Note: the PDK is modified. The flow below ran on ASAP7 with modified .lib files, in which the cells' delays, pin capacitances and power were randomly rescaled. The results are therefore not those of the original ASAP7. The other PDK files (.lef, .gds, wire RC) are unchanged.

`src/rtl/display_pkg.sv`:
```
// Shared types and widths for the display arbiter and its luminance ramp.
package display_pkg;
  localparam int LUM_W   = 4;
  localparam int DIGIT_W = 16;

  typedef enum logic [1:0] {IDLE, FADE_IN, SHOW, FADE_OUT} state_t;
endpackage

```
`src/rtl/display_lum_ramp.sv`:
```
// Luminance register stepped up or down once every STEP_CYCLES clocks, with
// saturation flags at 0 and LUM_MAX.
module display_lum_ramp
  import display_pkg::*;
#(
  parameter int STEP_CYCLES = 65536,
  parameter int LUM_MAX     = 15
) (
  input  logic             clk,
  input  logic             rst,
  input  logic             clr,
  input  logic             zero,
  input  logic             up,
  input  logic             down,
  output logic [LUM_W-1:0] lum,
  output logic             at_max,
  output logic             at_zero
);
  localparam int SC_W = $clog2(STEP_CYCLES + 1);
  localparam logic [SC_W-1:0] STEP_LAST = SC_W'(STEP_CYCLES - 1);

  logic [SC_W-1:0] cnt;

  assign at_max  = (lum >= LUM_W'(LUM_MAX));
  assign at_zero = (lum == '0);

  // clr marks a state entry: the step phase restarts and luminance holds.
  always_ff @(posedge clk or posedge rst) begin
    if (rst) begin
      cnt <= '0;
      lum <= '0;
    end else if (clr) begin
      cnt <= '0;
      if (zero) lum <= '0;
    end else if (up || down) begin
      if (cnt == STEP_LAST) begin
        cnt <= '0;
        if (up && !at_max)        lum <= lum + 1'b1;
        else if (down && !at_zero) lum <= lum - 1'b1;
      end else begin
        cnt <= cnt + 1'b1;
      end
    end
  end
endmodule

```
`src/rtl/display_arbiter.sv`:
```
// Round-robin owner of a shared 4-digit display with fade-in / show / fade-out
// sequencing and dwell-based preemption.
module display_arbiter
  import display_pkg::*;
#(
  parameter int N_REQ        = 3,
  parameter int STEP_CYCLES  = 65536,
  parameter int DWELL_CYCLES = 2**24,
  parameter int LUM_MAX      = 15
) (
  input  logic                     clk,
  input  logic                     rst,
  input  logic [N_REQ-1:0]         req,
  input  logic [N_REQ*DIGIT_W-1:0] hexx_in,
  input  logic [N_REQ*4-1:0]       points_in,
  output logic [N_REQ-1:0]         grant,
  output logic                     en,
  output logic [LUM_W-1:0]         luminance,
  output logic [DIGIT_W-1:0]       hexx,
  output logic [3:0]               points,
  output logic                     busy
);
  localparam int IDX_W = (N_REQ > 1) ? $clog2(N_REQ) : 1;
  localparam int DW_W  = $clog2(DWELL_CYCLES + 1);
  localparam logic [DW_W-1:0] DWELL_MAX = DW_W'(DWELL_CYCLES);

  state_t state, state_nxt;
  logic [IDX_W-1:0] owner, owner_nxt, ptr, ptr_nxt, sel;
  logic [DW_W-1:0]  dwell;
  logic [N_REQ-1:0] owner_hot;
  logic ramp_clr, ramp_zero, ramp_up, ramp_dn, dwell_clr, at_max, at_zero, found;
  int   idx;

  logic [N_REQ-1:0][DIGIT_W-1:0] hex_arr;
  logic [N_REQ-1:0][3:0]         pts_arr;
  assign hex_arr = hexx_in;
  assign pts_arr = points_in;

  assign owner_hot = N_REQ'(1) << owner;
  assign busy      = (state != IDLE);
  assign grant     = busy ? owner_hot : '0;
  assign en        = |grant;

  display_lum_ramp #(.STEP_CYCLES(STEP_CYCLES), .LUM_MAX(LUM_MAX)) u_ramp (
    .clk(clk), .rst(rst), .clr(ramp_clr), .zero(ramp_zero), .up(ramp_up),
    .down(ramp_dn), .lum(luminance), .at_max(at_max), .at_zero(at_zero)
  );

  // First requester at or after ptr, wrapping.
  always_comb begin
    sel   = '0;
    found = 1'b0;
    idx   = 0;
    for (int i = 0; i < N_REQ; i++) begin
      idx = int'(ptr) + i;
      if (idx >= N_REQ) idx = idx - N_REQ;
      if (!found && req[idx]) begin
        found = 1'b1;
        sel   = IDX_W'(idx);
      end
    end
  end

  always_comb begin
    state_nxt = state;
    owner_nxt = owner;
    ptr_nxt   = ptr;
    ramp_clr  = 1'b0;
    ramp_zero = 1'b0;
    ramp_up   = 1'b0;
    ramp_dn   = 1'b0;
    dwell_clr = 1'b0;
    case (state)
      IDLE: if (found) begin
        owner_nxt = sel;
        state_nxt = FADE_IN;
        ramp_clr  = 1'b1;
        ramp_zero = 1'b1;
      end
      FADE_IN: begin
        if (!req[owner]) begin
          state_nxt = FADE_OUT;
          ramp_clr  = 1'b1;
        end else if (at_max) begin
          state_nxt = SHOW;
          ramp_clr  = 1'b1;
          dwell_clr = 1'b1;
        end else begin
          ramp_up = 1'b1;
        end
      end
      SHOW: if (!req[owner] || (dwell >= DWELL_MAX && |(req & ~owner_hot))) begin
        state_nxt = FADE_OUT;
        ramp_clr  = 1'b1;
      end
      FADE_OUT: begin
        if (at_zero) begin
          state_nxt = IDLE;
          ramp_clr  = 1'b1;
          ptr_nxt   = (owner == IDX_W'(N_REQ - 1)) ? '0 : owner + 1'b1;
        end else begin
          ramp_dn = 1'b1;
        end
      end
      default: state_nxt = IDLE;
    endcase
  end

  // Digits are captured with the next owner so they track grant with one clock of latency.
  always_ff @(posedge clk or posedge rst) begin
    if (rst) begin
      state  <= IDLE;
      owner  <= '0;
      ptr    <= '0;
      dwell  <= '0;
      hexx   <= '0;
      points <= '0;
    end else begin
      state <= state_nxt;
      owner <= owner_nxt;
      ptr   <= ptr_nxt;
      if (dwell_clr)                              dwell <= '0;
      else if (state == SHOW && dwell < DWELL_MAX) dwell <= dwell + 1'b1;
      if (state_nxt != IDLE) begin
        hexx   <= hex_arr[owner_nxt];
        points <= pts_arr[owner_nxt];
      end else begin
        hexx   <= '0;
        points <= '0;
      end
    end
  end
endmodule

```
`config.mk`:
```
export PLATFORM = asap7
export DESIGN_NAME = display_arbiter
export DESIGN_NICKNAME = d
export VERILOG_FILES = /design/src/rtl/display_pkg.sv /design/src/rtl/display_lum_ramp.sv /design/src/rtl/display_arbiter.sv
export SDC_FILE = /design/constraint.sdc
export NUM_CORES = 1
export LEC_CHECK = 0
export ABC_AREA = 1
export BC_NLDM_LIB_FILES = /design/modified/asap7sc7p5t_AO_RVT_FF_nldm_211120.lib /design/modified/asap7sc7p5t_INVBUF_RVT_FF_nldm_220122.lib /design/modified/asap7sc7p5t_OA_RVT_FF_nldm_211120.lib /design/modified/asap7sc7p5t_SIMPLE_RVT_FF_nldm_211120.lib /design/modified/asap7sc7p5t_SEQ_RVT_FF_nldm_220123.lib
export BUFFER_PORTS_ARGS = -buffer_cell BUFx3_ASAP7_75t_R
export CAP_MARGIN = 5
export CORE_MARGIN = 1
export CORE_UTILIZATION = 53
export CORNER = BC
export CTS_CLUSTER_DIAMETER = 10
export DETAILED_ROUTE_END_ITERATION = 6
export PLACE_DENSITY = 0.77
export SYNTH_ARGS = -nofsm -noshare
export SYNTH_HDL_FRONTEND = slang
export SYNTH_SLANG_ARGS = --single-unit
export TNS_END_PERCENT = 10
```
`constraint.sdc`:
```
# times in ps, capacitances in fF
create_clock -name clk -period 330 [get_ports clk]
set_input_delay 66 -clock clk [delete_from_list [all_inputs] [get_ports clk]]
set_output_delay 66 -clock clk [all_outputs]
set_load 10 [all_outputs]
```
`asap7_excerpts/config.mk`:
```
# Excerpt of asap7/config.mk
# The design's config.mk overrides what is set with ?=.
export DONT_USE_CELLS          = *x1p*_ASAP7* *xp*_ASAP7*
export DONT_USE_CELLS          += SDF* ICG*
export MIN_ROUTING_LAYER       ?= M2
export MIN_CLK_ROUTING_LAYER   ?= M4
export MAX_ROUTING_LAYER       ?= M7
```
`asap7_excerpts/tech.lef`:
```
# Excerpt of asap7/lef/asap7_tech_1x_201209.lef
LAYER M1
  TYPE ROUTING ;
  DIRECTION VERTICAL ;
  PITCH 0.036 ;
  WIDTH 0.018 ;
END M1
LAYER M2
  TYPE ROUTING ;
  DIRECTION HORIZONTAL ;
  WIDTH 0.018 ;
  PITCH 0.045 0.036 ;
END M2
LAYER M3
  TYPE ROUTING ;
  DIRECTION VERTICAL ;
  PITCH 0.036 ;
  WIDTH 0.018 ;
END M3
LAYER M4
  TYPE ROUTING ;
  DIRECTION HORIZONTAL ;
  PITCH 0.048 ;
  WIDTH 0.024 ;
END M4
LAYER M5
  TYPE ROUTING ;
  DIRECTION VERTICAL ;
  PITCH 0.048 ;
  WIDTH 0.024 ;
END M5
LAYER M6
  TYPE ROUTING ;
  DIRECTION HORIZONTAL ;
  PITCH 0.064 ;
  WIDTH 0.032 ;
END M6
LAYER M7
  TYPE ROUTING ;
  DIRECTION VERTICAL ;
  PITCH 0.064 ;
  WIDTH 0.032 ;
  TYPE ROUTING ;
  DIRECTION VERTICAL ;
END M7
# Excerpt of asap7/lef/asap7sc7p5t_28_R_1x_220121a.lef
SITE asap7sc7p5t
  CLASS CORE ;
  SIZE 0.054 BY 0.270 ;
END asap7sc7p5t
```
`asap7_excerpts/setRC.tcl`:
```
# Excerpt of asap7/setRC.tcl
# Resistance in kohm and capacitance in fF, per um of wire. Final timing uses extracted values instead.
set_layer_rc -layer M2 -resistance 4.62311E-02 -capacitance 1.84542E-01
set_layer_rc -layer M3 -resistance 3.63251E-02 -capacitance 1.53955E-01
set_layer_rc -layer M4 -resistance 2.03083E-02 -capacitance 1.89434E-01
set_layer_rc -layer M5 -resistance 1.93005E-02 -capacitance 1.71593E-01
set_layer_rc -layer M6 -resistance 1.18619E-02 -capacitance 1.76146E-01
set_layer_rc -layer M7 -resistance 1.25311E-02 -capacitance 1.47030E-01
set_wire_rc -signal -resistance 3.23151E-02 -capacitance 1.73323E-01
set_wire_rc -clock -resistance 5.13971E-02 -capacitance 1.44549E-01
```
`asap7_excerpts/modified/cells.lib`:
```
/* modified .lib: these are not the original PDK's values */
/* An excerpt, not the whole library; the values are the modified ones that the flow read. Cells:
   for some kinds of gate, the type with the most total area after synthesis of run 1. It also
   covers part of the worst setup path after synthesis of run 1. Some of that path's arcs have their
   delay table, with only the index points near the path's slews and loads. Of an arc's conditions,
   only those that set its delay on the path are kept. Further tables are examples, with their first
   few index points only. All files have the units and conditions of the first. Other cells,
   attributes and tables are omitted. */
/* /design/modified/asap7sc7p5t_AO_RVT_FF_nldm_211120.lib (modified) */
library (asap7sc7p5t_AO_RVT_FF_nldm_211120) {
  delay_model : table_lookup;
  capacitive_load_unit (1,ff);
  leakage_power_unit : "1pW";
  time_unit : "1ps";
  voltage_unit : "1V";
  input_threshold_pct_fall : 50;
  input_threshold_pct_rise : 50;
  nom_voltage : 0.77;
  output_threshold_pct_fall : 50;
  output_threshold_pct_rise : 50;
  slew_lower_threshold_pct_fall : 10;
  slew_lower_threshold_pct_rise : 10;
  slew_upper_threshold_pct_fall : 90;
  slew_upper_threshold_pct_rise : 90;
  lu_table_template (delay_template_7x7_x1) {
    variable_1 : input_net_transition;
    variable_2 : total_output_net_capacitance;
  }
  cell (AOI21x1_ASAP7_75t_R) {
    area : 0.11664;
    leakage_power () {
      value : 185.823;
    }
    pin (Y) {
      direction : output;
      function : "(!A1 * !B) + (!A2 * !B)";
      timing () {
        related_pin : "A1";
        timing_sense : negative_unate;
        timing_type : combinational;
        cell_rise (delay_template_7x7_x1) {
          index_1 ("5, 10");
          index_2 ("0.36, 0.72, 1.44");
          values ( \
            "6.50527, 7.63476, 9.78684", \
            "7.5301, 8.78575, 10.9751" \
          );
        }
      }
    }
    pin (A1) {
      direction : input;
      capacitance : 0.979434;
      rise_capacitance : 0.966391;
      fall_capacitance : 0.979434;
    }
    pin (A2) {
      direction : input;
      capacitance : 0.860918;
      rise_capacitance : 0.860184;
      fall_capacitance : 0.860918;
    }
    pin (B) {
      direction : input;
      capacitance : 0.98088;
      rise_capacitance : 0.98088;
      fall_capacitance : 0.978913;
    }
  }
}
/* /design/modified/asap7sc7p5t_INVBUF_RVT_FF_nldm_220122.lib (modified) */
library (asap7sc7p5t_INVBUF_RVT_FF_nldm_211120) {
  lu_table_template (delay_template_7x7_x1) {
    variable_1 : input_net_transition;
    variable_2 : total_output_net_capacitance;
  }
  cell (BUFx6f_ASAP7_75t_R) {
    area : 0.1458;
    leakage_power () {
      value : 386.176;
    }
    pin (Y) {
      direction : output;
      function : "A";
      timing () {
        related_pin : "A";
        timing_sense : positive_unate;
        timing_type : combinational;
        cell_fall (delay_template_7x7_x1) {
          index_1 ("5, 10");
          index_2 ("2.88, 5.76, 11.52");
          values ( \
            "14.5776, 16.6163, 20.0421", \
            "16.7064, 18.7301, 22.1813" \
          );
        }
      }
    }
    pin (A) {
      direction : input;
      capacitance : 1.03986;
      rise_capacitance : 1.03986;
      fall_capacitance : 1.0371;
    }
  }
  cell (INVx1_ASAP7_75t_R) {
    area : 0.04374;
    leakage_power () {
      value : 49.9028;
    }
    pin (Y) {
      direction : output;
      function : "!A";
      timing () {
        related_pin : "A";
        timing_sense : negative_unate;
        timing_type : combinational;
        cell_fall (delay_template_7x7_x1) {
          index_1 ("20, 40, 80");
          index_2 ("0.72, 1.44, 2.88");
          values ( \
            "10.4924, 14.3259, 20.246", \
            "13.1849, 18.3535, 26.359", \
            "16.3646, 23.3002, 33.8696" \
          );
        }
      }
    }
    pin (A) {
      direction : input;
      capacitance : 0.738413;
      rise_capacitance : 0.738372;
      fall_capacitance : 0.738413;
    }
  }
}
/* /design/modified/asap7sc7p5t_OA_RVT_FF_nldm_211120.lib (modified) */
library (asap7sc7p5t_OA_RVT_FF_nldm_211120) {
  lu_table_template (delay_template_7x7_x1) {
    variable_1 : input_net_transition;
    variable_2 : total_output_net_capacitance;
  }
  power_lut_template (power_template_7x7_x1) {
    variable_1 : input_transition_time;
    variable_2 : total_output_net_capacitance;
  }
  cell (OAI21x1_ASAP7_75t_R) {
    area : 0.11664;
    leakage_power () {
      value : 168.497;
    }
    pin (Y) {
      direction : output;
      function : "(!A1 * !A2) + (!B)";
      timing () {
        related_pin : "A2";
        timing_sense : negative_unate;
        timing_type : combinational;
        cell_rise (delay_template_7x7_x1) {
          index_1 ("5, 10");
          index_2 ("1.44, 2.88, 5.76");
          values ( \
            "10.3554, 14.3816, 22.3732", \
            "11.6646, 15.7086, 23.7119" \
          );
        }
      }
      internal_power () {
        related_pin : "B";
        when : "(!A1 * A2)";
        rise_power (power_template_7x7_x1) {
          index_1 ("5, 10");
          index_2 ("0.72, 1.44");
          values ( \
            "0.260032, 0.26506", \
            "0.254008, 0.257042" \
          );
        }
      }
    }
    pin (A1) {
      direction : input;
      capacitance : 1.02854;
      rise_capacitance : 1.02854;
      fall_capacitance : 1.01668;
    }
    pin (A2) {
      direction : input;
      capacitance : 0.895504;
      rise_capacitance : 0.894416;
      fall_capacitance : 0.895504;
    }
    pin (B) {
      direction : input;
      capacitance : 1.14448;
      rise_capacitance : 1.14396;
      fall_capacitance : 1.14448;
    }
  }
}
/* /design/modified/asap7sc7p5t_SIMPLE_RVT_FF_nldm_211120.lib (modified) */
library (asap7sc7p5t_SIMPLE_RVT_FF_nldm_250407) {
  lu_table_template (delay_template_7x7) {
    variable_1 : input_net_transition;
    variable_2 : total_output_net_capacitance;
  }
  power_lut_template (power_template_7x7) {
    variable_1 : input_transition_time;
    variable_2 : total_output_net_capacitance;
  }
  cell (AND3x1_ASAP7_75t_R) {
    area : 0.08748;
    cell_leakage_power : 109.62;
    leakage_power () {
      value : 109.62;
    }
    pin (Y) {
      direction : output;
      function : "(A * B * C)";
      timing () {
        related_pin : "A";
        timing_sense : positive_unate;
        timing_type : combinational;
        cell_rise (delay_template_7x7) {
          index_1 ("5, 10");
          index_2 ("0.72, 1.44");
          values ( \
            "19.562, 22.7413", \
            "21.1215, 24.2831" \
          );
        }
      }
    }
    pin (A) {
      direction : input;
      capacitance : 0.653322;
      rise_capacitance : 0.652422;
      fall_capacitance : 0.653322;
    }
    pin (B) {
      direction : input;
      capacitance : 0.612447;
      rise_capacitance : 0.612447;
      fall_capacitance : 0.601276;
    }
    pin (C) {
      direction : input;
      capacitance : 0.645417;
      rise_capacitance : 0.645417;
      fall_capacitance : 0.633478;
    }
  }
  cell (FAx1_ASAP7_75t_R) {
    area : 0.20412;
    cell_leakage_power : 248.685;
    leakage_power () {
      value : 248.685;
    }
    pin (CON) {
      direction : output;
      function : "(!A * !B) + (!A * !CI) + (!B * !CI)";
      timing () {
        related_pin : "CI";
        timing_sense : negative_unate;
        timing_type : combinational;
        when : "(!A * B)";
        cell_rise (delay_template_7x7) {
          index_1 ("20, 40");
          index_2 ("0.72, 1.44, 2.88");
          values ( \
            "26.4334, 32.1514, 43.3726", \
            "33.8653, 40.8184, 52.707" \
          );
        }
      }
    }
    pin (SN) {
      direction : output;
      function : "(A * B * !CI) + (A * !B * CI) + (!A * B * CI) + (!A * !B * !CI)";
    }
    pin (A) {
      direction : input;
      capacitance : 1.90025;
      rise_capacitance : 1.90025;
      fall_capacitance : 1.8985;
    }
    pin (B) {
      direction : input;
      capacitance : 2.08504;
      rise_capacitance : 2.082;
      fall_capacitance : 2.08504;
    }
    pin (CI) {
      direction : input;
      capacitance : 1.5357;
      rise_capacitance : 1.53361;
      fall_capacitance : 1.5357;
    }
  }
  cell (NAND2x1_ASAP7_75t_R) {
    area : 0.08748;
    cell_leakage_power : 96.3901;
    leakage_power () {
      value : 96.3901;
    }
    pin (Y) {
      direction : output;
      function : "(!A) + (!B)";
    }
    pin (A) {
      direction : input;
      capacitance : 0.820025;
      rise_capacitance : 0.820025;
      fall_capacitance : 0.794436;
    }
    pin (B) {
      direction : input;
      capacitance : 0.821218;
      rise_capacitance : 0.819994;
      fall_capacitance : 0.821218;
    }
  }
  cell (NAND2x2_ASAP7_75t_R) {
    area : 0.1458;
    pin (Y) {
      direction : output;
      function : "(!A) + (!B)";
      timing () {
        related_pin : "B";
        timing_sense : negative_unate;
        timing_type : combinational;
        cell_rise (delay_template_7x7) {
          index_1 ("20, 40, 80");
          index_2 ("1.44, 2.88, 5.76");
          values ( \
            "15.2554, 19.4472, 26.127", \
            "20.2061, 25.6545, 34.4224", \
            "27.6098, 34.7974, 46.3098" \
          );
        }
      }
    }
    pin (A) {
      direction : input;
      capacitance : 1.59531;
      rise_capacitance : 1.59531;
      fall_capacitance : 1.5475;
    }
    pin (B) {
      direction : input;
      capacitance : 1.68854;
      rise_capacitance : 1.68564;
      fall_capacitance : 1.68854;
    }
  }
  cell (NOR2x1_ASAP7_75t_R) {
    area : 0.08748;
    cell_leakage_power : 68.3506;
    leakage_power () {
      value : 68.3506;
    }
    pin (Y) {
      direction : output;
      function : "(!A * !B)";
      timing () {
        related_pin : "A";
        timing_sense : negative_unate;
        timing_type : combinational;
        cell_fall (delay_template_7x7) {
          index_1 ("10, 20");
          index_2 ("0.72, 1.44, 2.88");
          values ( \
            "8.55934, 10.3794, 13.878", \
            "10.8762, 13.1833, 17.0527" \
          );
        }
      }
      internal_power () {
        related_pin : "B";
        rise_power (power_template_7x7) {
          index_1 ("5, 10, 20");
          index_2 ("0.72, 1.44, 2.88");
          values ( \
            "0.343838, 0.351785, 0.358175", \
            "0.335004, 0.341593, 0.350278", \
            "0.333443, 0.336786, 0.342324" \
          );
        }
      }
    }
    pin (A) {
      direction : input;
      capacitance : 0.969602;
      rise_capacitance : 0.936948;
      fall_capacitance : 0.969602;
    }
    pin (B) {
      direction : input;
      capacitance : 0.982729;
      rise_capacitance : 0.982729;
      fall_capacitance : 0.980985;
    }
  }
  cell (OR4x1_ASAP7_75t_R) {
    area : 0.10206;
    cell_leakage_power : 135.897;
    leakage_power () {
      value : 135.897;
    }
    pin (Y) {
      direction : output;
      function : "(A) + (B) + (C) + (D)";
      timing () {
        related_pin : "A";
        timing_sense : positive_unate;
        timing_type : combinational;
        cell_rise (delay_template_7x7) {
          index_1 ("5, 10");
          index_2 ("0.72, 1.44, 2.88");
          values ( \
            "10.7739, 12.9985, 17.1704", \
            "12.3133, 14.5406, 18.7247" \
          );
        }
      }
    }
    pin (A) {
      direction : input;
      capacitance : 0.610945;
      rise_capacitance : 0.610945;
      fall_capacitance : 0.609503;
    }
    pin (B) {
      direction : input;
      capacitance : 0.57069;
      rise_capacitance : 0.559994;
      fall_capacitance : 0.57069;
    }
    pin (C) {
      direction : input;
      capacitance : 0.569471;
      rise_capacitance : 0.557689;
      fall_capacitance : 0.569471;
    }
    pin (D) {
      direction : input;
      capacitance : 0.586312;
      rise_capacitance : 0.573503;
      fall_capacitance : 0.586312;
    }
  }
  cell (TIEHIx1_ASAP7_75t_R) {
    area : 0.04374;
    cell_leakage_power : 1.15889;
    leakage_power () {
      value : 1.15889;
    }
    pin (H) {
      direction : output;
      function : "1";
    }
  }
  cell (XOR2x2_ASAP7_75t_R) {
    area : 0.16038;
    cell_leakage_power : 326.48;
    leakage_power () {
      value : 326.48;
    }
    pin (Y) {
      direction : output;
      function : "(A * !B) + (!A * B)";
      timing () {
        related_pin : "B";
        timing_sense : positive_unate;
        timing_type : combinational;
        when : "!A";
        cell_fall (delay_template_7x7) {
          index_1 ("10, 20");
          index_2 ("1.44, 2.88");
          values ( \
            "28.5482, 32.2313", \
            "31.879, 35.5591" \
          );
        }
      }
    }
    pin (A) {
      direction : input;
      capacitance : 0.836494;
      rise_capacitance : 0.771724;
      fall_capacitance : 0.836494;
    }
    pin (B) {
      direction : input;
      capacitance : 0.908662;
      rise_capacitance : 0.908662;
      fall_capacitance : 0.903168;
    }
  }
}
/* /design/modified/asap7sc7p5t_SEQ_RVT_FF_nldm_220123.lib (modified) */
library (asap7sc7p5t_SEQ_RVT_FF_nldm_220123) {
  lu_table_template (delay_template_7x7) {
    variable_1 : input_net_transition;
    variable_2 : total_output_net_capacitance;
  }
  power_lut_template (passive_power_template_7x1) {
    variable_1 : input_transition_time;
  }
  cell (DFFASRHQNx1_ASAP7_75t_R) {
    area : 0.37908;
    leakage_power () {
      value : 253.592;
    }
    pin (QN) {
      direction : output;
      function : "IQN";
      timing () {
        related_pin : "CLK";
        timing_sense : non_unate;
        timing_type : rising_edge;
        cell_rise (delay_template_7x7) {
          index_1 ("5, 10");
          index_2 ("0.72, 1.44, 2.88");
          values ( \
            "49.5048, 54.2376, 62.0492", \
            "51.5351, 56.2813, 64.0968" \
          );
        }
      }
    }
    pin (CLK) {
      direction : input;
      capacitance : 0.412585;
      rise_capacitance : 0.412585;
      fall_capacitance : 0.412426;
      internal_power () {
        when : "(!D * !RESETN * !SETN * !QN)";
        rise_power (passive_power_template_7x1) {
          index_1 ("5, 10");
          values ( \
            "0.177285, 0.17472" \
          );
        }
      }
    }
    pin (D) {
      direction : input;
      capacitance : 0.511212;
      rise_capacitance : 0.511212;
      fall_capacitance : 0.508819;
    }
    pin (RESETN) {
      direction : input;
      capacitance : 0.658385;
      rise_capacitance : 0.658385;
      fall_capacitance : 0.656248;
    }
    pin (SETN) {
      direction : input;
      capacitance : 0.954857;
      rise_capacitance : 0.95293;
      fall_capacitance : 0.954857;
    }
    ff (IQN,IQNN) {
      clear : "!SETN";
      clocked_on : "CLK";
      next_state : "!D";
      preset : "!RESETN";
    }
  }
}
```
# results with the modified .lib
**Cells and area after synthesis of run 1, for the excerpt's cell types**

Cells by type:

| library cell | number | area of all instances (sq um) |
|---|---|---|
| DFFASRHQNx1 | 72 | 27.294 |
| OAI21x1 | 80 | 9.331 |
| NOR2x1 | 103 | 9.010 |
| AOI21x1 | 40 | 4.666 |
| INVx1 | 103 | 4.505 |
| NAND2x1 | 37 | 3.237 |
| OR4x1 | 16 | 1.633 |
| AND3x1 | 17 | 1.487 |
| BUFx6f | 7 | 1.021 |
| XOR2x2 | 6 | 0.962 |
| NAND2x2 | 5 | 0.729 |
| FAx1 | 2 | 0.408 |
| TIEHIx1 | 1 | 0.044 |
| types not in the excerpt (26) | 135 | 16.534 |
| all cells | 624 | 80.861 |

**Worst setup path after synthesis of run 1, arc by arc**

OpenSTA, ideal clock, no wires.

- Kind: input to register
- Input arrival: 66.0 ps

Arc by arc:

| library cell | timing arc | transitions | slew at the input (ps) | output load (fF) | arc delay (ps) | output arrival (ps) |
|---|---|---|---|---|---|---|
| BUFx6f | A to Y | fall to fall | 0.0 | 5.72 | 14.5 | 80.5 |
| INVx3 | A to Y | fall to rise | 10.3 | 4.70 | 12.7 | 93.2 |
| NOR2x1 | B to Y | rise to fall | 16.8 | 0.90 | 8.9 | 102.1 |
| OAI21x1 | A2 to Y | fall to rise | 9.9 | 3.41 | 17.1 | 119.3 |
| NAND2x2 | B to Y | rise to fall | 28.1 | 2.67 | 16.0 | 135.3 |
| NAND2x2 | B to Y | fall to rise | 20.8 | 2.74 | 19.3 | 154.5 |
| NOR2x1 | B to Y | rise to fall | 25.9 | 4.46 | 21.2 | 175.7 |
| FAx1 | CI to CON | fall to rise | 33.6 | 0.74 | 31.7 | 207.3 |
| INVx1 | A to Y | rise to fall | 47.1 | 1.54 | 19.8 | 227.1 |
| FAx1 | CI to CON | fall to rise | 24.9 | 0.85 | 29.3 | 256.5 |
| XNOR2x2 | B to Y | rise to fall | 45.9 | 0.90 | 42.8 | 299.2 |
| XOR2x2 | B to Y | fall to fall | 11.2 | 0.97 | 27.8 | 327.0 |
| NOR2x1 | A to Y | fall to rise | 11.3 | 0.94 | 9.0 | 336.0 |
| NOR2x1 | A to Y | rise to fall | 14.2 | 0.98 | 10.3 | 346.3 |
| NOR2x1 | B to Y | fall to rise | 13.1 | 0.51 | 7.3 | 353.6 |

- Arrival time: 353.6 ps
- Data required time: 310.0 ps
- Path slack: -43.6 ps

# results with the modified .lib
==> results.md, run 1 <==
- Sequential area share after synthesis: 0.338
- Combinational share of power: 0.762
- M3 WL: 794 um
- Total track usage: 0.0959
- Asr flop ratio synth: 1.00
- #FFs+latches synth: 72
- Nets: 879
- Vias: 5954
- Routability cong.: around 0.55
- Worst-path maximum fanout: 4
- Hold-fix buffers, CTS: 0
- M4 WL: roughly 130 um
- Final Hold Vio Count: 0
- Share of power burned in registers: 0.158
- Synth top area cells: DFFASRHQNx1 34%, OAI21x1 12%, NOR2x1 11%, NOR3x1 7.5%, AOI21x1 5.8%
- Crit path kind: flop to flop
- Routed M2 length: 559 um
- Port bufs: just over 90
- Vias in the first global route: between 5000 and 6000
- Post-Syn Area: approximately 81 um^2
- Remaining Overflow, GRT: 0
- Max Slew Vio Count: 0
- Clock power frac: 0.081
- NetSw: between 1 and 1.5 mW
- Post-route ant nets: 0
- Pre-CTS WS: -25.5 ps
- Max Root-Sink Buffers: 2
- Storage cell area: ~27 um^2
- Pwr Total: 1.84 mW
- First-pass GRT wire length: 2.62 mm
- Reg2reg end: u_ramp.lum[3]$_DFFE_PP0P_
- H-Tree Depth: 3
- Crit path to: u_ramp.lum[3]$_DFFE_PP0P_
- Sw frac: 0.653
- Minimum clock period: roughly 360 ps
- Hold crit path type: primary input to flop
- Largest area contributor in the synthesized netlist: DFFASRHQNx1
- Remaining DRCs: 0
- 1st-iter DRT viols: 122
- Pin count of the biggest net entering global routing: between 50 and 60
- Final Setup Violations: 1
- Worst R2R Path Depth: 15
- Worst path required time: between 300 and 400 ps
- Fin cells: 907
- Clock root cell: BUFx4
- Cell count after synthesis: roughly 620
- Initial Util: 0.541
- Arrival time worst endpoint: approximately 400 ps
- Vias per Instance: between 6 and 7
- Pwr/cell area: around 19000 nW/um^2
- Worst-path clk slew: 21 ps
- Setup crit end kind: flop
- FF-to-FF setup slack: -25 ps
- Core Footprint: roughly 150 um^2
- Worst-Margin Slew: approximately 100 ps
- DP Cell Count: around 890
- Final Cell Area: between 90 and 100 um^2
- Crit. Startpoint: owner[0]$_DFF_PP0_
- Wirelength per Cell: roughly 1.7 um
- Die W: approximately 14 um
- Die Footprint: slightly above 200 um^2
- Worst setup SP type: flop
- Worst slew margin: 0.687
- MaxCap Viol Count: 0
- Worst r2r src: owner[0]$_DFF_PP0_
- Max Fclk: 2810 MHz
- Fillers: just under 800
- Cell internal pwr: roughly 640 uW
- Synth warn: 1
- CTS Buf Count: 9
- Max Clock Skew: a little under 4 ps
- Final worst slack: -25.3 ps
- Synth Flop Type: DFFASRHQNx1
- Failing checks: setup timing
- Clock net sink count: 72
- Worst skew pair latency: about 58 ps
- VDD IR max: between 6 and 7 mV
- Multi-input gate area: 45.1 um^2
- Post-synth top cells: 103 x INVx1, 103 x NOR2x1, 80 x OAI21x1, 72 x DFFASRHQNx1, 40 x AOI21x1
- Post-synth top area share: 0.338
- Mean post-synth cell area: ~0.13 um^2
- Netlist cell types: 39
- Routed WL: 1.57 mm
- Run status: finished with violations
- Die H: about 14 um
- Tcrit/Tclk final: 1.08
- DP Area: about 95 um^2
- TritonCTS clock tree: built
- IO Pins: 94
- Area growth syn-to-layout: 20.7%
- Std-Cell Rows: 45
- Share of cells above drive strength 1: 0.250
- RSZ-0062 raised after global routing: yes
- DPL Wire Length: 1.24 mm
- Diodes inserted: 0
- Leakage Power: 77.6 nW
- Drt pass-1 iters: 4
## power by group through the flow
stage | logic, mW | clock network, mW | registers (mW)
floorplan | 1.19 | 0 | 0.294
global placement | 1.36 | 0 | 0.294
detailed placement | 1.38 | 0 | 0.296
CTS | 1.38 | 0.150 | 0.292
global route | 1.47 | 0.162 | 0.296
finish | 1.40 | 0.148 | 0.290
## area by class of cell
cell class,instances,share of cell area
clock buffer,13,0.0133
sequential,72,0.280
timing repair buffer,137,0.130
clock inverter,3,0.00179
tap,90,0.0269
multi-input combinational,408,0.463
tie,72,0.0323
inverter,112,0.0536
## kinds of logic (layout without fill, tap and decap cells)
| kind of cell | Yosys count | count (layout) | share of synthesized area |
|---|---|---|---|
| buffers and inverters | 143 | 265 | 0.104 |
| AO/OA/AOI/OAI | 154 | 154 | 0.217 |
| AND/OR/NAND/NOR | 241 | 241 | 0.314 |
| flip-flops | 72 | 72 | 0.338 |
| adder cells (fa/ha/maj) | 2 | 2 | 0.00505 |
| other | 1 | 72 | 0.000541 |
| XOR/XNOR | 11 | 11 | 0.0218 |
## layer usage
metal / up-vias / GRT usage
M6: 0 / 0
M5: 2 / 0.0365
M1: 2301 / -
M2: 3239 / 0.213
M7: - / 0
M3: 320 / 0.193
M4: 92 / 0.0251
## how the worst min path moves through the flow
stage	cells past startpoint	startpoint	to	slack, ps
after CTS	3	hexx_in[40]	hexx[8]$_DFF_PP0_	16
after floorplan	1	dwell[8]$_DFFE_PP0P_	dwell[8]$_DFFE_PP0P_	48
after global placement	1	dwell[8]$_DFFE_PP0P_	dwell[8]$_DFFE_PP0P_	49
after detailed placement	1	dwell[8]$_DFFE_PP0P_	dwell[8]$_DFFE_PP0P_	50
final	3	hexx_in[41]	hexx[9]$_DFF_PP0_	16
after global routing	3	hexx_in[40]	hexx[8]$_DFF_PP0_	13
## sequential cells by signal, indices dropped and copies added (netlist names)
name / flops
u_ramp.lum: 4
u_ramp.cnt: 17
state: 2
ptr: 2
owner: 2
hexx: 16
dwell: 25
points: 4
## layout by cell type, fill, tap and decap left out, types with 17 or more instances in the layout
cell type      n
NOR2x1       102
OAI21x1       80
BUFx3        126
AO21x1        20
INVx1        100
AND3x1        17
NAND2x1       37
DFFASRHQNx1   72
AOI21x1       40
TIEHIx1       72
NOR3x1        38
## critical path: stages, from the launching register on
cell and delay, ps:
DFFASRHQNx1 57, BUFx6f 25, INVx8 9, NOR2x1 10, OAI21x1 15, NAND2x2 14
NAND2x2 21, NOR2x2 11, FAx1 25, INVx1 21, FAx1 30, XNOR2x2 43
XOR2x2 28, NOR2x1 9, NOR2x1 11, NOR2x1 8
## per-stage QoR
stage | TNS, ps | hold WS, ps | utilization
after floorplan | -37.9 | 47.8 | -
after global routing | -68.1 | 13.4 | 0.652
after global placement | -18.9 | 49.4 | 0.638
after CTS | -24.4 | 15.8 | 0.648
final | -25.3 | 16.5 | 0.652
after detailed placement | -25.5 | 50.5 | 0.638
## timing repair
action | CTS | global route
pin swaps | 0 | 7
endpoints found under the setup margin | 1 | 21
resized for setup | 0 | 7
setup buffers | 0 | 5
cloned | 0 | 0
Note: power is estimated with default switching activity, not from simulation.
==> inputs of run 2 (changes only) <==
--- a/config.mk
+++ b/config.mk
@@ -16,6 +16,9 @@
 export DETAILED_ROUTE_END_ITERATION = 6
 export PLACE_DENSITY = 0.77
+export RECOVER_POWER = 50
 export SYNTH_ARGS = -nofsm -noshare
 export SYNTH_HDL_FRONTEND = slang
+export SYNTH_HIERARCHICAL = 1
+export SYNTH_MINIMUM_KEEP_SIZE = 0
 export SYNTH_SLANG_ARGS = --single-unit
 export TNS_END_PERCENT = 10
==> constraint.sdc (replaced) <==
# times in ps, capacitances in fF
create_clock -name clk -period 330 [get_ports clk]
set_input_delay 66 -clock clk [delete_from_list [all_inputs] [get_ports clk]]
set_output_delay 66 -clock clk [all_outputs]
set_load 2 [all_outputs]
# results with the modified .lib
==> results.md, run 2 <==
- Post-Syn Area: between 80 and 90 um^2
- Pwr/cell area: 13800 nW/um^2
- Arrival time worst endpoint: approximately 360 ps
- Hold Startpoint: hexx_in[31]
- Count leader, synth: INVx1
- Crit path largest cell delay: around 71 ps
- Vias in the first global route: ~5800
- DPL Wire Length: 1.18 mm
- Pin count of the biggest net entering global routing: 36
- Nets: 892
- First-pass GRT wire length: between 2 and 3 mm
- IO Pins: 94
- Max Clock Skew: approximately 3.8 ps
- Worst skew pair latency: approximately 58 ps
- Slowest cell on crit path: DFFASRHQNx1
- DP Area: roughly 96 um^2
- Netlist cell types: 44
- Drt pass-1 iters: 4
- Top reg by flops: dwell
- TritonCTS clock tree: built
- Setup crit end kind: flop
- Leakage Power: roughly 80 nW
- Final Hold Vio Count: 0
- Remaining Overflow, GRT: 0
- Synth warn: 33
- Post-synth top area share: 0.326
- NetSw: 801 uW
- Vias per Instance: around 6.1
- Die H: around 15 um
- Hold Path Depth: 5
- FF-to-FF setup slack: around 7.7 ps
- Cell count after synthesis: 646
- Die W: 14.6 um
- #FFs+latches synth: 72
- Share of power burned in registers: 0.155
- Worst-path clk slew: between 20 and 25 ps
- Area growth syn-to-layout: 17.6%
- Vias: around 5600
- Diodes inserted: 0
- Synth Flop Type: DFFASRHQNx1
- Worst R2R Path Depth: 13
- Largest area contributor in the synthesized netlist: DFFASRHQNx1
- Routed WL: around 1.4 mm
- Worst-Margin Slew: around 160 ps
- WHS Endpoint: hexx[15]$_DFF_PP0_
- Core Footprint: roughly 160 um^2
- Clock root cell: BUFx4
- Crit path kind: flop to flop
- Max Slew Vio Count: 0
- Reg2reg end: u_ramp/cnt[14]$_DFFE_PP0P_
- H-Tree Depth: 3
- 1st-iter DRT viols: between 70 and 80
- Remaining DRCs: 0
- Routability cong.: roughly 0.55
- Final Setup Violations: 0
- Initial Util: 0.539
- Max Root-Sink Buffers: 2
- Worst-path cell chain: BUFx3, NOR2x1, AOI22x1, AND2x4, INVx2, OA21x2, OAI21x1, OR2x2, OR3x2, NAND2x2, NOR2x2, BUFx6f, AOI211x1
- Worst setup SP type: flop
- Worst path required time: approximately 370 ps
- Combinational share of power: 0.724
- Post-synth top cells: 139 x INVx1, 72 x DFFASRHQNx1, 64 x AOI21x1, 48 x NOR3x1, 44 x NOR2x1
- Worst-path maximum fanout: 7
- Port bufs: between 90 and 100
- Sw frac: 0.588
- Total track usage: 0.0892
- Minimum clock period: between 300 and 400 ps
- Worst slew margin: 0.496
- Clock power frac: 0.120
- Cell internal pwr: between 500 and 600 uW
- Max Fclk: approximately 3100 MHz
- Wirelength per Cell: 1.56 um
- Worst r2r src: owner[0]$_DFF_PP0_
- Commonest non-fill, non-tap cell in the layout: INVx1
- Tcrit/Tclk final: 0.977
- Mean post-synth cell area: between 0.1 and 0.15 um^2
- Post-route ant nets: 0
- Final worst slack: approximately 7.7 ps
- Pre-CTS WS: -8.32 ps
- Largest regs: dwell x25, u_ramp/cnt x17, hexx x16
- Share of cells above drive strength 1: 0.288
- VDD IR max: 6.42 mV
- Most frequent cells in the layout: 138 x INVx1, 124 x BUFx3, 72 x DFFASRHQNx1, 72 x TIEHIx1, 64 x AOI21x1
- Synth top area cells: DFFASRHQNx1 33%, NOR3x1 9.2%, AOI21x1 8.9%, INVx1 7.3%, OAI21x1 5.8%
- MaxCap Viol Count: 0
- CTS Buf Count: 9
- Final Cell Area: 98.6 um^2
- Hold crit path type: primary input to flop
- Std-Cell Rows: between 40 and 50
- Die Footprint: around 210 um^2
- Max reg flops: 25
- Pwr Total: between 1 and 1.5 mW
- Run status: completed
- Asr flop ratio synth: 1.00
- Clock net sink count: slightly above 70
- Sequential area share after synthesis: 0.326
run 2: how the worst max path moves through the flow:
stage | slack [ps] | cells past startpoint | endpoint | startpoint
floorplan | -0.5 | 14 | u_ramp/cnt[5]$_DFFE_PP0P_ | owner[1]$_DFF_PP0_
global placement | -1 | 13 | u_ramp/cnt[14]$_DFFE_PP0P_ | owner[1]$_DFF_PP0_
detailed placement | -8 | 13 | u_ramp/cnt[14]$_DFFE_PP0P_ | owner[1]$_DFF_PP0_
CTS | -2 | 15 | u_ramp/lum[2]$_DFFE_PP0P_ | owner[0]$_DFF_PP0_
global route | -1 | 14 | u_ramp/cnt[13]$_DFFE_PP0P_ | owner[1]$_DFF_PP0_
finish | 8 | 13 | u_ramp/cnt[14]$_DFFE_PP0P_ | owner[0]$_DFF_PP0_
run 2: worst max-delay path: cells and delay by family, from the launching register on:
family / cells / cell delay, ps
and+or+nand+nor: 6 / 124
DFF: 1 / 71
buffers and inverters: 3 / 56
AOI/OAI and AO/OA: 4 / 50
run 2: routing by layer:
layer | GRT usage | up-vias | routed length [um]
M6 | 0 | 0 | 0
M3 | 0.185 | 259 | 737
M2 | 0.186 | 3025 | 521
M1 | - | 2314 | -
M4 | 0.0408 | 39 | 145
M5 | 0.0234 | 0 | 38
M7 | 0 | - | 0
run 2: kinds of logic after synthesis:
group | Yosys count | synth area share
AO/OA/AOI/OAI | 160 | 0.220
XOR/XNOR | 3 | 0.00609
adder cells (fa/ha/maj) | 1 | 0.00157
buffers and inverters | 194 | 0.149
flip-flops | 72 | 0.326
other | 2 | 0.00104
AND/OR/NAND/NOR | 214 | 0.296
run 2: metrics by stage:
stage	TNS (ps)	instances	hold slack, ps	utilization
finish	0	924	32.1	0.634
global route	-2.00	924	29.6	0.634
CTS	-1.83	914	31.1	0.628
detailed placement	-48.8	897	50.6	0.616
global placement	-1.12	897	49.8	0.616
floorplan	-0.703	716	47.1	-
run 2: repair_timing:
item | in CTS | in global routing
endpoints found under the setup margin | 14 | 13
hold buffers | 0 | 0
resized for setup | 2 | 2
setup buffers | 1 | 10
pin swaps | 2 | 4
run 2: power by group through the flow:
stage               clock (mW)  sequential [mW]  combinational, mW
floorplan                    0            0.206              0.852
global placement             0            0.216              0.955
detailed placement           0            0.218              0.967
CTS                      0.168            0.213              0.974
global route             0.178            0.215               1.05
finish                   0.164            0.211              0.987
run 2: cell type report:
cell class | count | area [um^2]
Clock inverter | 4 | 0.262
Tap cell | 92 | 2.68
Sequential cell | 72 | 27.3
Tie cell | 72 | 3.15
Multi-Input combinational cell | 378 | 44.1
Inverter | 158 | 7.44
Fill cell | 800 | 57.0
Clock buffer | 12 | 1.55
Timing Repair Buffer | 136 | 12.2
==> inputs of run 3 (changes only) <==
Settings changed: CORE_MARGIN 1 to not set, SYNTH_HIERARCHICAL 1 to not set, SYNTH_MINIMUM_KEEP_SIZE 0 to not set.
# results with the modified .lib
==> results.md, run 3 (synthesized netlist as in run 1, its figures left out) <==
- Die W: between 10 and 15 um
- Vias in the first global route: 5809
- FF-to-FF setup slack: -25 ps
- GRT Max-Usage Layer: M2
- WHS Endpoint: hexx[9]$_DFF_PP0_
- Max Fclk: around 2800 MHz
- Diodes inserted: 0
- Hold Path Depth: 3
- Max Root-Sink Buffers: 2
- Worst skew pair latency: between 50 and 60 ps
- Top reg by flops: dwell
- Hold crit path type: primary input to flop
- M4 Resource Use GR: 0.0251
- Setup crit end kind: flop
- TritonCTS clock tree: built
- Final worst slack: -25.3 ps
- RSZ-0062 raised after global routing: yes
- Worst path required time: roughly 370 ps
- Share of cells above drive strength 1: 0.247
- DPL Wire Length: about 1.2 mm
- Total track usage: 0.0959
- Routability cong.: approximately 0.55
- MaxCap Viol Count: 0
- M4 WL: between 100 and 150 um
- CTS Buf Count: 9
- GR M2 Demand/Resource: 0.213
- Worst setup SP type: flop
- Pre-CTS WS: -25.5 ps
- Clock net sink count: 72
- Failing checks: setup timing
- Core Footprint: roughly 150 um^2
- Post-route ant nets: 0
- Worst-path cell chain: BUFx6f, INVx8, NOR2x1, OAI21x1, NAND2x2, NAND2x2, NOR2x2, FAx1, INVx1, FAx1, XNOR2x2, XOR2x2, NOR2x1, NOR2x1, NOR2x1
- Clock power frac: 0.091
- Hold Startpoint: hexx_in[41]
- Share of power burned in registers: 0.177
- Max Clock Skew: 3.87 ps
- M3 WL: ~800 um
- Area growth syn-to-layout: 20.6%
- 1st-iter DRT viols: roughly 120
- Slowest cell on crit path: DFFASRHQNx1
- Remaining Overflow, GRT: 0
- Arrival time worst endpoint: 397 ps
- Max Slew Vio Count: 0
- Sw frac: 0.611
- Most frequent CP cell: NOR2x1
- Most frequent cells in the layout: 125 x BUFx3, 102 x INVx1, 102 x NOR2x1, 80 x OAI21x1
- Worst r2r src: owner[0]$_DFF_PP0_
- NetSw: roughly 1000 uW
- Tcrit/Tclk final: 1.08
- Reg2reg end: u_ramp.lum[3]$_DFFE_PP0P_
- Worst slew margin: 0.414
- Drt pass-1 iters: 4
- Commonest non-fill, non-tap cell in the layout: BUFx3
- IO Pins: 94
- Worst-Margin Slew: about 190 ps
- Worst-path maximum fanout: 4
- Run status: finished with violations
- Pwr/cell area: between 15000 and 20000 nW/um^2
- Cell internal pwr: between 600 and 700 uW
- Leakage Power: 77.4 nW
- Largest regs: dwell x25, u_ramp.cnt x17, hexx x16
- Crit path largest cell delay: 57 ps
- VDD IR max: roughly 6.2 mV
- Hold-fix buffers, CTS: 0
- Wirelength per Cell: around 1.7 um
- Clock root cell: BUFx4
- Pwr Total: ~1.6 mW
- Port bufs: 93
- M3 GRT Util: 0.193
- Pin count of the biggest net entering global routing: 51
- H-Tree Depth: 3
- Initial Util: 0.541
- Routed WL: approximately 1.6 mm
- Routed M2 length: around 560 um
- Vias per Instance: between 6 and 7
- Remaining DRCs: 0
- Crit path kind: flop to flop
- Die H: approximately 14 um
- Die Footprint: just over 200 um^2
- Minimum clock period: between 300 and 400 ps
- Nets: a little under 900
- Max reg flops: 25
- Std-Cell Rows: between 40 and 50
- Worst-path clk slew: around 21 ps
- Worst R2R Path Depth: 15
- Vias: ~6000
- Combinational share of power: 0.732
- Final Hold Vio Count: 0
- Final Setup Violations: 1
- First-pass GRT wire length: between 2 and 3 mm
run 3: worst max-delay path by stage:
stage                  startpoint                        end  cells after the start
2_1_floorplan              req[0]  u_ramp.lum[3]$_DFFE_PP0P_                     15
3_3_place_gp               req[1]  u_ramp.lum[3]$_DFFE_PP0P_                     15
3_5_place_dp               req[1]  u_ramp.lum[3]$_DFFE_PP0P_                     15
5_1_grt        owner[0]$_DFF_PP0_  u_ramp.lum[3]$_DFFE_PP0P_                     15
4_1_cts        owner[0]$_DFF_PP0_  u_ramp.lum[3]$_DFFE_PP0P_                     15
6_report       owner[0]$_DFF_PP0_  u_ramp.lum[3]$_DFFE_PP0P_                     15
run 3: critical path: cells and delay by family, from the launching register on:
kind                     cells  cell delay (ps)
AO/OA/AOI/OAI                1               15
adder cells (fa/ha/maj)      2               55
buffers and inverters        3               55
AND/OR/NAND/NOR              7               84
XOR/XNOR                     2               71
flip-flops                   1               57
run 3: what timing repair did:
item / CTS / global route
setup buffers: 0 / 5
resized for setup: 0 / 6
pin swaps: 0 / 7
setup endpoints to repair: 1 / 20
run 3: power groups by stage:
stage	Sequential, mW	Combinational (mW)	Clock, mW
CTS	0.292	1.18	0.150
global route	0.296	1.27	0.162
detailed placement	0.296	1.18	0
finish	0.290	1.20	0.148
floorplan	0.294	0.987	0
global placement	0.294	1.16	0
run 3: metal layers:
layer / part of all wire / vias up
M7: 0 / -
M6: 0 / 0
M5: 0.053 / 2
M4: 0.084 / 92
M3: 0.51 / 320
M2: 0.36 / 3239
M1: - / 2301
run 3: metrics by stage:
stage	cell area, um^2	utilization	setup TNS, ps	cells	hold WS, ps
2_1_floorplan	84.0	-	-37.8	695	47.8
3_3_place_gp	95.4	0.638	-18.9	886	49.4
3_5_place_dp	95.4	0.638	-25.5	886	50.5
4_1_cts	96.9	0.648	-24.4	902	15.8
5_1_grt	97.5	0.652	-68.1	907	13.4
6_report	97.5	0.652	-25.3	907	16.5
run 3: cell type report:
type,count,area (um^2)
well taps,90,2.62
repair buffers,137,12.6
multi-input cells,408,45.1
clock inverters,3,0.175
clock buffers,13,1.30
inverters,112,5.21
tie cells,72,3.15
fillers,792,52.1
flip-flops and latches,72,27.3
